`config.mk`:
```
export PLATFORM = ihp-sg13g2
export DESIGN_NAME = mips_mc_ctrl
export DESIGN_NICKNAME = d
export VERILOG_FILES = /design/src/rtl/mips_mc_ctrl.sv
export SDC_FILE = /design/constraint.sdc
export NUM_CORES = 1
export LEC_CHECK = 0
export BUFFER_PORTS_ARGS = -buffer_cell sg13g2_buf_2
export CAP_MARGIN = 20
export CORE_MARGIN = 30
export CORE_UTILIZATION = 54
export CTS_CLUSTER_SIZE = 7
export DETAILED_ROUTE_END_ITERATION = 7
export PLACE_DENSITY_LB_ADDON = 0.25
export SLEW_MARGIN = 20
export SYNTH_ARGS = -nofsm -noshare
export SYNTH_HDL_FRONTEND = slang
export SYNTH_SLANG_ARGS = --single-unit
```
`constraint.sdc`:
```
create_clock -name sys_clk -period 1.4 [get_ports sys_clk]
set_input_delay 0.21 -clock sys_clk [delete_from_list [all_inputs] [get_ports sys_clk]]
set_output_delay 0.21 -clock sys_clk [all_outputs]
set_load 0.02 [all_outputs]
```
`src/rtl/mips_mc_ctrl.sv`:
```
// Multi-cycle control FSM for the toy MIPS core: fetch/decode/execute/memory/writeback
// sequencing with a bounded memory-ready wait, sticky halt and a retired-instruction count.
module mips_mc_ctrl #(
    parameter int WAIT_MAX = 15,
    parameter int CNT_W    = 32
) (
    input  logic             sys_clk,
    input  logic             sys_rst_n,
    input  logic [5:0]       opcode,
    input  logic [5:0]       funct,
    input  logic             zero,
    input  logic             mem_ready,
    output logic             mem_re,
    output logic             mem_we,
    output logic             iord,
    output logic             ir_we,
    output logic             pc_we,
    output logic [1:0]       pc_src,
    output logic             reg_we,
    output logic             reg_dst,
    output logic             mem_to_reg,
    output logic             alu_src_a,
    output logic [1:0]       alu_src_b,
    output logic             zext,
    output logic [3:0]       alu_op,
    output logic             retire,
    output logic [CNT_W-1:0] retired_cnt,
    output logic             halted,
    output logic [1:0]       err_code
);

    typedef enum logic [3:0] {
        S_IDLE, S_FETCH, S_DECODE, S_EXEC_R, S_ALUWB_R, S_EXEC_I, S_ALUWB_I,
        S_MEMADR, S_MEMRD, S_MEMWB, S_MEMWR, S_BRANCH, S_JUMP, S_HALT
    } state_t;

    localparam logic [3:0] ALU_ADD = 4'b0000;
    localparam logic [3:0] ALU_SUB = 4'b0001;
    localparam logic [3:0] ALU_AND = 4'b0010;
    localparam logic [3:0] ALU_OR  = 4'b0011;
    localparam logic [3:0] ALU_SLT = 4'b0100;

    localparam logic [5:0] OP_RTYPE = 6'b000000;
    localparam logic [5:0] OP_ADDI  = 6'b001000;
    localparam logic [5:0] OP_ANDI  = 6'b001100;
    localparam logic [5:0] OP_ORI   = 6'b001101;
    localparam logic [5:0] OP_SLTI  = 6'b001010;
    localparam logic [5:0] OP_LW    = 6'b100011;
    localparam logic [5:0] OP_SW    = 6'b101011;
    localparam logic [5:0] OP_BEQ   = 6'b000100;
    localparam logic [5:0] OP_J     = 6'b000010;

    localparam logic [5:0] FN_ADD = 6'b100000;
    localparam logic [5:0] FN_SUB = 6'b100010;
    localparam logic [5:0] FN_AND = 6'b100100;
    localparam logic [5:0] FN_OR  = 6'b100101;
    localparam logic [5:0] FN_SLT = 6'b101010;

    localparam logic [1:0] ERR_OPC   = 2'b01;
    localparam logic [1:0] ERR_FUNCT = 2'b10;
    localparam logic [1:0] ERR_BUS   = 2'b11;

    localparam logic [7:0] WAIT_LIM = 8'(WAIT_MAX);

    state_t             state_q, state_d;
    logic [7:0]         wait_q, wait_d;
    logic [CNT_W-1:0]   retired_cnt_q, retired_cnt_d;
    logic               halted_q, halted_d;
    logic [1:0]         err_q, err_d;
    logic               wait_expired;

    always_ff @(posedge sys_clk or negedge sys_rst_n) begin
        if (!sys_rst_n) begin
            state_q       <= S_IDLE;
            wait_q        <= '0;
            retired_cnt_q <= '0;
            halted_q      <= 1'b0;
            err_q         <= 2'b00;
        end else begin
            state_q       <= state_d;
            wait_q        <= wait_d;
            retired_cnt_q <= retired_cnt_d;
            halted_q      <= halted_d;
            err_q         <= err_d;
        end
    end

    // A ready arriving while the counter sits at the limit still completes the access.
    assign wait_expired = (wait_q == WAIT_LIM);

    always_comb begin
        state_d    = state_q;
        wait_d     = '0;
        err_d      = err_q;
        mem_re     = 1'b0;
        mem_we     = 1'b0;
        iord       = 1'b0;
        ir_we      = 1'b0;
        pc_we      = 1'b0;
        pc_src     = 2'b00;
        reg_we     = 1'b0;
        reg_dst    = 1'b0;
        mem_to_reg = 1'b0;
        alu_src_a  = 1'b0;
        alu_src_b  = 2'b00;
        zext       = 1'b0;
        alu_op     = ALU_ADD;
        retire     = 1'b0;

        case (state_q)
            S_IDLE: state_d = S_FETCH;
            S_FETCH: begin
                mem_re    = 1'b1;
                alu_src_b = 2'b01;
                if (mem_ready) begin
                    ir_we   = 1'b1;
                    pc_we   = 1'b1;
                    state_d = S_DECODE;
                end else if (wait_expired) begin
                    state_d = S_HALT;
                    err_d   = ERR_BUS;
                end else begin
                    wait_d = wait_q + 8'd1;
                end
            end
            S_DECODE: begin
                alu_src_b = 2'b11;
                case (opcode)
                    OP_RTYPE:                          state_d = S_EXEC_R;
                    OP_ADDI, OP_ANDI, OP_ORI, OP_SLTI: state_d = S_EXEC_I;
                    OP_LW, OP_SW:                      state_d = S_MEMADR;
                    OP_BEQ:                            state_d = S_BRANCH;
                    OP_J:                              state_d = S_JUMP;
                    default: begin
                        state_d = S_HALT;
                        err_d   = ERR_OPC;
                    end
                endcase
            end
            S_EXEC_R: begin
                alu_src_a = 1'b1;
                state_d   = S_ALUWB_R;
                case (funct)
                    FN_ADD: alu_op = ALU_ADD;
                    FN_SUB: alu_op = ALU_SUB;
                    FN_AND: alu_op = ALU_AND;
                    FN_OR:  alu_op = ALU_OR;
                    FN_SLT: alu_op = ALU_SLT;
                    default: begin
                        state_d = S_HALT;
                        err_d   = ERR_FUNCT;
                    end
                endcase
            end
            S_ALUWB_R: begin
                reg_we  = 1'b1;
                reg_dst = 1'b1;
                retire  = 1'b1;
                state_d = S_FETCH;
            end
            S_EXEC_I: begin
                alu_src_a = 1'b1;
                alu_src_b = 2'b10;
                state_d   = S_ALUWB_I;
                case (opcode)
                    OP_ANDI: begin alu_op = ALU_AND; zext = 1'b1; end
                    OP_ORI:  begin alu_op = ALU_OR;  zext = 1'b1; end
                    OP_SLTI: alu_op = ALU_SLT;
                    default: alu_op = ALU_ADD;
                endcase
            end
            S_ALUWB_I: begin
                reg_we  = 1'b1;
                retire  = 1'b1;
                state_d = S_FETCH;
            end
            S_MEMADR: begin
                alu_src_a = 1'b1;
                alu_src_b = 2'b10;
                state_d   = (opcode == OP_LW) ? S_MEMRD : S_MEMWR;
            end
            S_MEMRD: begin
                mem_re = 1'b1;
                iord   = 1'b1;
                if (mem_ready) begin
                    state_d = S_MEMWB;
                end else if (wait_expired) begin
                    state_d = S_HALT;
                    err_d   = ERR_BUS;
                end else begin
                    wait_d = wait_q + 8'd1;
                end
            end
            S_MEMWB: begin
                reg_we     = 1'b1;
                mem_to_reg = 1'b1;
                retire     = 1'b1;
                state_d    = S_FETCH;
            end
            S_MEMWR: begin
                mem_we = 1'b1;
                iord   = 1'b1;
                if (mem_ready) begin
                    retire  = 1'b1;
                    state_d = S_FETCH;
                end else if (wait_expired) begin
                    state_d = S_HALT;
                    err_d   = ERR_BUS;
                end else begin
                    wait_d = wait_q + 8'd1;
                end
            end
            S_BRANCH: begin
                alu_src_a = 1'b1;
                alu_op    = ALU_SUB;
                pc_src    = 2'b01;
                pc_we     = zero;
                retire    = 1'b1;
                state_d   = S_FETCH;
            end
            S_JUMP: begin
                pc_src  = 2'b10;
                pc_we   = 1'b1;
                retire  = 1'b1;
                state_d = S_FETCH;
            end
            S_HALT: state_d = S_HALT;
            default: state_d = S_IDLE;
        endcase

        halted_d      = halted_q | (state_d == S_HALT);
        retired_cnt_d = retired_cnt_q + CNT_W'(retire);
    end

    assign retired_cnt = retired_cnt_q;
    assign halted      = halted_q;
    assign err_code    = err_q;

endmodule

```
Word-level counts from Yosys, hierarchy flattened
Index checks and enable logic that the tools add are counted.

word-level totals
  bits in registers = 47
  bits of input ports = 16
  output and inout bits = 54
  logic and storage cells = 91

operators by class
  $add $sub $neg = 2
  eq/ne operators = 32
  mux-type cells = 34
  bitwise gates (word level) = 1
  reductions and logical operators = 17

operator list
  kind                 number
  $eq 6x6->1 const B   7
  $pmux 4 s9           1
  $add 32x1->32        1
  $eq 4x4->1 const B   7
  $eq 6x4->1 const B   4
  $mux 8               3
  $mux 4               5
  $pmux 4 s5           1
  $pmux 3 s3           2
  $eq 4x3->1 const B   4
  $pmux 2 s3           2
  $pmux 3 s4           1
  $mux 1               11
  $mux 2               5
  $reduce_or 2->1      5
  $reduce_or 5->1      2
  $reduce_or 9->1      1
  $add 8x1->8 const B  1
  $eq 4x2->1 const B   2
  $eq 8x4->1 const B   1
  $reduce_or 4->1      2
  $eq 6x2->1 const B   1
  $eq 6x3->1 const B   1
  $logic_not 6->1      1
  other kinds (12)     15

Depth between registers and ports, before layout
Gate-level depths: netlist (run 1).

  depth in word-level cells = 6
  gate-level depth with buffers = 8
  mapped depth without buffers = 6

Least setup slack after synthesis (run 1)
Ideal clock, no wire load.

  kind = reg2reg
  start point = register retired_cnt_q[15] (netlist: retired_cnt[15])
  end point = register retired_cnt_q[28] (netlist: retired_cnt[28])
  library setup time = 0.125 ns
  data arrival time = 1.174 ns
  required time = 1.275 ns
  slack = 0.102 ns
  cell stages (with the launch flop) = 7
  path buffers = 1
  period minus slack after synthesis = 1.298 ns
  cells stage by stage = dfrbpq_1 -> nand3_1 -> buf_1 -> nor3_1 -> and4_1 -> nand4_1 -> xnor2_1

on the way
  longest elaborated chain between the ends = 1

RTL lines
  element                      line  source
  start, declared              67    logic [CNT_W-1:0] retired_cnt_q, retired_cnt_d;
  start signal, assigned       82    retired_cnt_q <= retired_cnt_d;
  $add 32x1->32                232   retired_cnt_d = retired_cnt_q + CNT_W'(retire);
  named net retired_cnt_d[28]  67

The timed path passes the listed nets, and every way through them passes these cells.
A chain may end at the register's enable or synchronous reset.

Worst setup path in the final report (run 1)
  start point = register state_q[3]
  end point = output port alu_src_b[0]

on the way
  longest elaborated chain between the ends = 3
  elaborated cells between the ends (all ways) = 6
  classes of those cells = 4 x eq/ne; 1 x mux; 1 x reduce/logical

RTL lines
  element                           line  source
  start, declared                   65    state_t state_q, state_d;
  start signal, assigned            80    state_q <= state_d;
  $eq 4x3->1                        110   case (state_q)
  $reduce_or 2->1 (no source line)  --
  $pmux 2 s3 (*)                    110
  end, declared                     23    output logic [1:0] alu_src_b,

Mark *: on every way between the ends. The rest lies on a longest branch, timed or not.

==> results of run 1 <==
## registers in the layout, indices dropped and copies added, names as in the netlist
name and count:
state_q 4, wait_q 8, retired_cnt 32, halted 1
err_code 2
## final cells by class
cell class	instances	area [sq um]
timing repair buffer	107	943
inverter	15	83.5
sequential	47	2320
clock buffer	9	131
tie	1	7.26
clock inverter	1	5.44
fill	414	2640
multi-input combinational	219	2370
## worst paths after layout
| path | startpoint | end | slack (ns) |
|---|---|---|---|
| setup / recovery | state_q[3] | alu_src_b[0] | 0.07 |
| hold / removal | sys_rst_n | retired_cnt[15] | 0.22 |
| setup reg to reg | state_q[1] | retired_cnt[22] | 0.08 |
| hold reg to reg | halted | halted | 0.29 |
| max in group asynchronous | sys_rst_n | state_q[3] | 0.69 |
| min in group sys_clk | halted | halted | 0.29 |
## worst reg2reg max path, delay by kind of cell (launching register included)
family           cells  stage delay [ns]
flip-flops           1             0.22
AO/OA/AOI/OAI        2             0.20
XOR/XNOR             1             0.15
AND/OR/NAND/NOR      3             0.60
## synth_stat cells, drive strengths merged
library cell,n
nand2,26
nor2b,13
o21ai,12
or4,2
nor3,11
and2,7
nand3b,2
dfrbpq,47
inv,15
and4,3
xor2,12
a21oi,9
nand3,18
buf,11
nand2b,10
nand4,10
or2,4
nor4,6
a221oi,2
a22oi,8
xnor2,26
tielo,1
nor2,25
or3,3
and3,4
mux2,2
a21o,4
## layer usage
layer / routed length [um] / up-vias / part of all wire (%) / track usage (%)
Metal1: - / 1249 / - / -
Metal3: 4110 / 35 / 41 / 8.38
Metal2: 5670 / 990 / 57 / 14.9
Metal5: 0 / - / 0 / 0
Metal4: 234 / 0 / 2.3 / 0
## cells in the final DEF, fill, tap and decap left out, drive strengths merged, types with 4 or more instances in the layout
| cell type | Yosys | routed |
|---|---|---|
| buf | 11 | 116 |
| dfrbpq | 47 | 47 |
| xnor2 | 26 | 26 |
| nand2 | 26 | 26 |
| nor2 | 25 | 25 |
| nand3 | 18 | 18 |
| inv | 15 | 16 |
| nor2b | 13 | 13 |
| o21ai | 12 | 12 |
| xor2 | 12 | 12 |
| nor3 | 11 | 11 |
| nand4 | 10 | 10 |
| nand2b | 10 | 10 |
| a21oi | 9 | 9 |
| a22oi | 8 | 8 |
| and2 | 7 | 7 |
| nor4 | 6 | 6 |
| a21o | 4 | 4 |
| and3 | 4 | 4 |
| or2 | 4 | 4 |
## cells by family after synthesis
group	count (synthesis)	synth area share (%)
other	1	0.151
multiplexers	2	0.756
AND/OR/NAND/NOR	144	28.0
flip-flops	47	47.9
AO/OA/AOI/OAI	35	7.44
XOR/XNOR	38	11.5
buffers and inverters	26	4.19
## report_power, final
part	internal, mW	switching [mW]	total [mW]
sequential	2.03	0.104	2.13
combinational	0.545	0.736	1.28
clock	0.238	0.278	0.517
total	2.81	1.12	3.93
## repair_timing
action | 4_1_cts | 5_1_grt
setup endpoints to repair | 7 | 20
resized for setup | 9 | 27
setup buffers | 1 | 8
pin swaps | 0 | 6
==> impl_metrics.yaml, run 1 <==
outcome:
  status: "finished, final reports clean"
detailed_routing:
  route.detailed.drc: 0
  vias: 2274
  drtPass1Iterations: 4
  drtAntennaViolNets: 0
  drt_iter0_markers: 98
  wl_per_cell_um: 25.1
  totalWireLength_um: 10000
  via_per_inst: 5.70
clock_network:
  cts_tree: "built"
  htree_num_levels: 3
  cts.path.max_buffers: 2
  cts_buffers: 9
  clkLatencyLatePin_ns: 0.23
  cts.reportedPaths.clkPinSlew_ns: 0.04
  cts.sink_count: 47
  root_buffer: "buf_4"
  cts_hold_buf: 0
hold_path:
  hold_path_class: "in2async"
critical_path:
  slowest_stage: "dfrbpq_2"
  crit_family: "simple AND/OR/NAND/NOR gates"
  crit_arrival_ns: 1.12
  path_depth: 6
  slowest_delay_ns: 0.19
  endpoint_kind: "output pin"
  ff2ff_path_depth: 6
  path_cells: "buf_2 > nor2_1 > and2_1 > nand2_1 > nand2_1 > buf_2"
  critPathLaunchType: "flip-flop"
  crit_type: "reg2out"
  critPathBufInv: 2
  cp.required_ns: 1.19
  cp_max_fo: 5
sta:
  grt_setup_unrepaired: "true"
  worst_pin_slew_ns: 0.268
  drv_slew: 0
  totalNegativeSetupSlack_ns: 0
  slew_headroom_pct: 89.3
  hold_viol: 0
  fmax_mhz: 750
  whs_ns: 0.216
  final-setup-viol-count: 0
  setup_ws_ns: 0.0668
  skew_ns: 0.00415
  finalCritPeriodShare_pct: 95.2
  min_period_ns: 1.33
  fanout_violations: 0
floorplan:
  fp.dieArea_sq_um: 23800
  die_height_um: 154
  dieWidth_um: 154
  pin_count: 70
  tap_cells: 0
  rows: 24
  coreArea_sq_um: 8490
  start_util_pct: 56.6
logic_synthesis:
  synth_cell_type_count: 32
  post_synth_instance_area_sq_um: 4800
  synth_fp_nets: 309
  seq_area_frac_synth_pct: 47.9
  synth_top_area_share_pct: 47.9
  avgSynthCellArea_sq_um: 16.4
  ys_seq_elements: 47
  yosysWarnings: 1
  synth_top_area_cell: "dfrbpq_1"
  yosys-top-cells-area: "dfrbpq_1, xnor2_1, nand2_1"
  syn_inst: 293
layout:
  layout-drive-gt1-share_pct: 28.3
  post-route-util_pct: 68.9
  antenna_cells: 0
  instances_no_fill: 399
  syn_to_final_growth_pct: 21.8
  fin_nets: 416
  post-route-cell-area_sq_um: 5850
global_routing:
  antenna_found_initial: 0
  grt_pass1_vias: 2292
  grt_use_total_pct: 5.64
  grt_remaining_overflow: 0
  grt_pass1_wl_um: 15200
  grt_max_degree: 9
power:
  cellPowerDensity_nw_per_um2: 672
  peakVddDrop_mv: 7.08
  power_leakage_nw: 197
  finalPower_mw: 3.93
placed_design:
  port_buffers: 68
  dpl.hpwl_um: 8100
  pre_cts_slack_ns: 0.0196
  gp_congestion: 0.530
  placed_area_sq_um: 5520
  dp_cells: 380
job:
  max-cap-violations: 0
No activity file was read; power rests on OpenSTA's default activity.
==> inputs of run 2 (changes only) <==
- SETUP_SLACK_MARGIN: default -> 0.4
==> impl_metrics.yaml, run 2 (synthesis results as in run 1) <==
outcome:
  status: "finished, final reports clean"
detailed_routing:
  vias: 2774
  route.detailed.drc: 0
  via_per_inst: 6.04
  topRoutingLayerUsed: "Metal4"
  wl_metal3_um: 5240
  wl_metal2_um: 6490
  drtAntennaViolNets: 0
  drtPass1Iterations: 4
  drt_iter0_markers: 344
  wl_metal4_um: 760
  wl_per_cell_um: 27.2
  totalWireLength_um: 12500
power:
  power_leakage_nw: 168
  peakVddDrop_mv: 10.2
  cellPowerDensity_nw_per_um2: 710
  finalPower_mw: 4.82
global_routing:
  grt_remaining_overflow: 0
  antenna_found_initial: 0
  grt_use_total_pct: 6.35
  grt_pass1_vias: 2602
  grt_pass1_wl_um: 17000
  grt_max_degree: 9
floorplan:
  dieWidth_um: 154
  start_util_pct: 56.6
  rows: 24
  coreArea_sq_um: 8490
  tap_cells: 0
  pin_count: 70
  fp.dieArea_sq_um: 23800
  die_height_um: 154
layout:
  antenna_cells: 0
  layout-drive-gt1-share_pct: 37.3
  syn_to_final_growth_pct: 41.3
  fin_nets: 471
  largest_reg_flops: 32
  layout.cells.most_common: "buf_2"
  most-common-layout-cells: "buf_2, buf_1, dfrbpq_1, xnor2_1, buf_8"
critical_path:
  critPathLaunchType: "flip-flop"
  slowest_delay_ns: 0.22
  cp.required_ns: 1.50
  crit_type: "reg2reg"
  critPathBufInv: 8
  crit_top_cell: "buf_1"
  r2r_end: "halted"
  ff2ff_path_depth: 13
  reg2reg_setup_slack_ns: 0.01
  path_depth: 13
  slowest_stage: "dfrbpq_2"
  endpoint: "halted"
  crit_arrival_ns: 1.48
  reg2reg_from: "state_q[2]"
  crit_family: "buffers and inverters"
  endpoint_kind: "flip-flop"
  path_cells: "buf_2 > nor2b_2 > buf_1 > buf_1 > buf_1 > buf_1 > buf_1 > buf_1 > buf_1 > a21o_1 > o21ai_1 > o21ai_1 > o21ai_1"
  crit_start: "state_q[2]"
  cp_max_fo: 4
hold_path:
  hold_path_class: "in2async"
sta:
  fanout_violations: 0
  slew_headroom_pct: 86.5
  min_period_ns: 1.39
  grt_setup_unrepaired: "true"
  finalCritPeriodShare_pct: 98.9
  worst_pin_slew_ns: 0.340
  drv_slew: 0
  fmax_mhz: 722
  totalNegativeSetupSlack_ns: 0
  final-setup-viol-count: 0
  hold_viol: 0
  skew_ns: 0.00431
placed_design:
  gp_congestion: 0.536
  port_buffers: 68
  dpl.hpwl_um: 8040
clock_network:
  clkLatencyLatePin_ns: 0.23
  cts.path.max_buffers: 2
  cts.sink_count: 47
  cts_tree: "built"
  cts.reportedPaths.clkPinSlew_ns: 0.05
  cts_hold_buf: 0
  htree_num_levels: 3
  root_buffer: "buf_4"
  cts_buffers: 9
job:
  max-cap-violations: 0
==> run 2: worst reg2reg max path, stage by stage (launching register included) <==
cell	delay [ns]
dfrbpq_2	0.22
buf_2	0.09
nor2b_2	0.04
buf_1	0.07
buf_1	0.07
buf_1	0.07
buf_1	0.07
buf_1	0.07
buf_1	0.08
buf_1	0.08
a21o_1	0.12
o21ai_1	0.12
o21ai_1	0.08
o21ai_1	0.09
==> run 2: stage by stage <==
stage / hold WS [ns] / utilization, % / setup WS, ns / std cells / area [sq um]
global route: 0.196 / 79.9 / -0.0454 / 459 / 6790
global placement: 0.270 / 65.4 / 0.102 / 376 / 5550
detailed placement: 0.277 / 65.4 / 0.0858 / 376 / 5550
CTS: 0.199 / 76.8 / 0.0354 / 444 / 6520
floorplan: 0.277 / - / 0.177 / 293 / 4910
finish: 0.208 / 79.9 / 0.0149 / 459 / 6790
==> run 2: layout make-up <==
cell class	instances	area [sq um]
multi-input combinational	219	2480
clock inverter	1	5.44
inverter	15	83.5
clock buffer	14	167
timing repair buffer	162	1730
fill	311	1710
tie	1	7.26
sequential	47	2320
==> run 2: worst min-delay path by stage <==
| stage | slack (ns) | endpoint |
|---|---|---|
| 2_1_floorplan | 0.28 | wait_q[0] |
| 3_3_place_gp | 0.27 | retired_cnt[31] |
| 3_5_place_dp | 0.28 | retired_cnt[1] |
| 4_1_cts | 0.20 | retired_cnt[16] |
| 5_1_grt | 0.20 | retired_cnt[16] |
| 6_report | 0.21 | retired_cnt[16] |
==> run 2: metal layers <==
layer / vias to the layer above / track usage [%]
Metal5: - / 0
Metal1: 1364 / -
Metal2: 1274 / 15.8
Metal3: 136 / 9.98
Metal4: 0 / 0.304
==> run 2: what timing repair did <==
action | in CTS | in global routing
resized for setup | 68 | 26
endpoints found under the setup margin | 62 | 65
setup buffers | 53 | 15
pin swaps | 39 | 27
==> run 2: where the power goes <==
group	internal [mW]	total (mW)	switching [mW]
Clock	0.279	0.577	0.298
Combinational	1.07	2.09	1.02
Sequential	2.03	2.15	0.117
==> inputs of run 3 (changes only) <==
==> constraint.sdc (replaced) <==
create_clock -name sys_clk -period 1.4 [get_ports sys_clk]
set_input_delay 0.42 -clock sys_clk [delete_from_list [all_inputs] [get_ports sys_clk]]
set_output_delay 0.42 -clock sys_clk [all_outputs]
set_load 0.02 [all_outputs]
==> impl_metrics.yaml, run 3 (synthesis results as in run 1) <==
detailed_routing:
  wl_metal3_um: 7340
  wl_per_cell_um: 37.6
  drtPass1Iterations: 5
  drtAntennaViolNets: 0
  via_per_inst: 7.12
  drt_iter0_markers: 552
  wl_metal4_um: 3150
  wl_metal2_um: 8960
  vias: 3686
  topRoutingLayerUsed: "Metal5"
  route.detailed.drc: 0
  totalWireLength_um: 19500
floorplan:
  start_util_pct: 56.6
  tap_cells: 0
  rows: 24
  dieWidth_um: 154
  coreArea_sq_um: 8490
  fp.dieArea_sq_um: 23800
  pin_count: 70
  die_height_um: 154
clock_network:
  cts_hold_buf: 0
  cts.path.max_buffers: 2
  cts.sink_count: 47
  htree_num_levels: 3
  root_buffer: "buf_4"
  cts_tree: "built"
  cts.reportedPaths.clkPinSlew_ns: 0.05
  clkLatencyLatePin_ns: 0.25
  cts_buffers: 9
sta:
  slew_headroom_pct: 88.7
  drv_slew: 0
  fmax_mhz: 564
  min_period_ns: 1.77
  finalCritPeriodShare_pct: 127
  worst_pin_slew_ns: 0.284
  final-setup-viol-count: 51
  whs_ns: 0.314
  setup_ws_ns: -0.373
  hold_viol: 0
  skew_ns: 0.0137
  grt_setup_unrepaired: "true"
  fanout_violations: 0
global_routing:
  grt_remaining_overflow: 0
  grt_use_total_pct: 8.26
  antenna_found_initial: 0
  grt_pass1_wl_um: 21900
  grt_max_degree: 9
  grt_pass1_vias: 3091
critical_path:
  crit_arrival_ns: 1.87
  cp.required_ns: 1.50
  critPathLaunchType: "flip-flop"
  cp_max_fo: 4
  crit_type: "reg2reg"
  endpoint_kind: "flip-flop"
power:
  cellPowerDensity_nw_per_um2: 714
  peakVddDrop_mv: 11.0
  power_leakage_nw: 142
  finalPower_mw: 5.72
placed_design:
  dp_cells: 398
  port_buffers: 68
  gp_congestion: 0.552
  dpl.hpwl_um: 8510
layout:
  multi_input_area_sq_um: 2540
  post-route-util_pct: 94.3
  layout-drive-gt1-share_pct: 43.4
  layout.cells.most_common: "buf_1"
  syn_to_final_growth_pct: 66.7
  fill_cells: 145
  instances_no_fill: 518
  largest_reg_flops: 32
  antenna_cells: 0
  fin_nets: 529
  register_area_sq_um: 2370
  most-common-layout-cells: "buf_1, buf_8, buf_2, dfrbpq_2, xnor2_1"
outcome:
  status: "finished, violations left"
  failed_checks: "setup timing"
job:
  max-cap-violations: 0
hold_path:
  hold_path_class: "reg2reg"
run 3: changes by cell type in the layout (fill, tap and decap cells not counted), moves of 4 or more:
cell,delta
buf_2,-25
buf_16,+4
buf_8,+35
nor2_2,+8
nor2_1,-8
dfrbpq_1,-27
dfrbpq_2,+27
buf_1,+45
run 3: final cells by class:
| type | instances | area share [%] |
|---|---|---|
| tie | 1 | 0.0906 |
| clock inverter | 1 | 0.0680 |
| clock buffer | 15 | 2.18 |
| timing repair buffer | 220 | 35.3 |
| multi-input combinational | 219 | 31.7 |
| inverter | 15 | 1.11 |
| sequential | 47 | 29.6 |
run 3: path summary, 6_finish.rpt:
path                            startpoint              end  slack [ns]  depth (start not counted)
setup / recovery                state_q[1]           halted       -0.37                         16
setup reg to reg                state_q[1]           halted       -0.37                         16
hold / removal             retired_cnt[28]  retired_cnt[28]        0.31                          1
hold reg to reg            retired_cnt[28]  retired_cnt[28]        0.31                          1
max in group asynchronous        sys_rst_n   retired_cnt[8]        0.57                          3
min in group asynchronous        sys_rst_n  retired_cnt[13]        0.42                          1
run 3: worst max-delay path, cell delays in order (launching register included):
cell and delay [ns]:
dfrbpq_2 0.23, buf_2 0.10, buf_1 0.08, buf_1 0.07, buf_1 0.07, buf_1 0.07, buf_1 0.07, buf_1 0.07
buf_1 0.07, buf_1 0.09, buf_1 0.09, buf_1 0.10, and2_1 0.12, a221oi_1 0.09, o21ai_1 0.09, o21ai_1 0.08
o21ai_1 0.15
run 3: stage by stage:
stage	area (sq um)	setup slack, ns	setup TNS, ns
2_1_floorplan	4950	0.0209	0
3_3_place_gp	5770	-0.0614	-0.367
3_5_place_dp	5770	-0.135	-0.945
4_1_cts	7290	-0.101	-0.751
5_1_grt	8010	-0.446	-11.39
6_report	8010	-0.373	-8.26
run 3: layer usage:
metal / vias to the layer above / track usage, %
Metal1: 1484 / -
Metal2: 1756 / 21.3
Metal5: - / 0
Metal4: 17 / 0.722
Metal3: 429 / 12.2
run 3: where the power goes:
group	total [mW]	switching, mW	internal (mW)
logic	2.87	1.34	1.54
clock network	0.659	0.371	0.288
registers	2.19	0.148	2.04
total	5.72	1.85	3.86
run 3: timing repair:
item                                    4_1_cts  5_1_grt
pin swaps                                    37       35
gates resized for setup                     124       62
setup buffers                                62       42
endpoints found under the setup margin       88       96
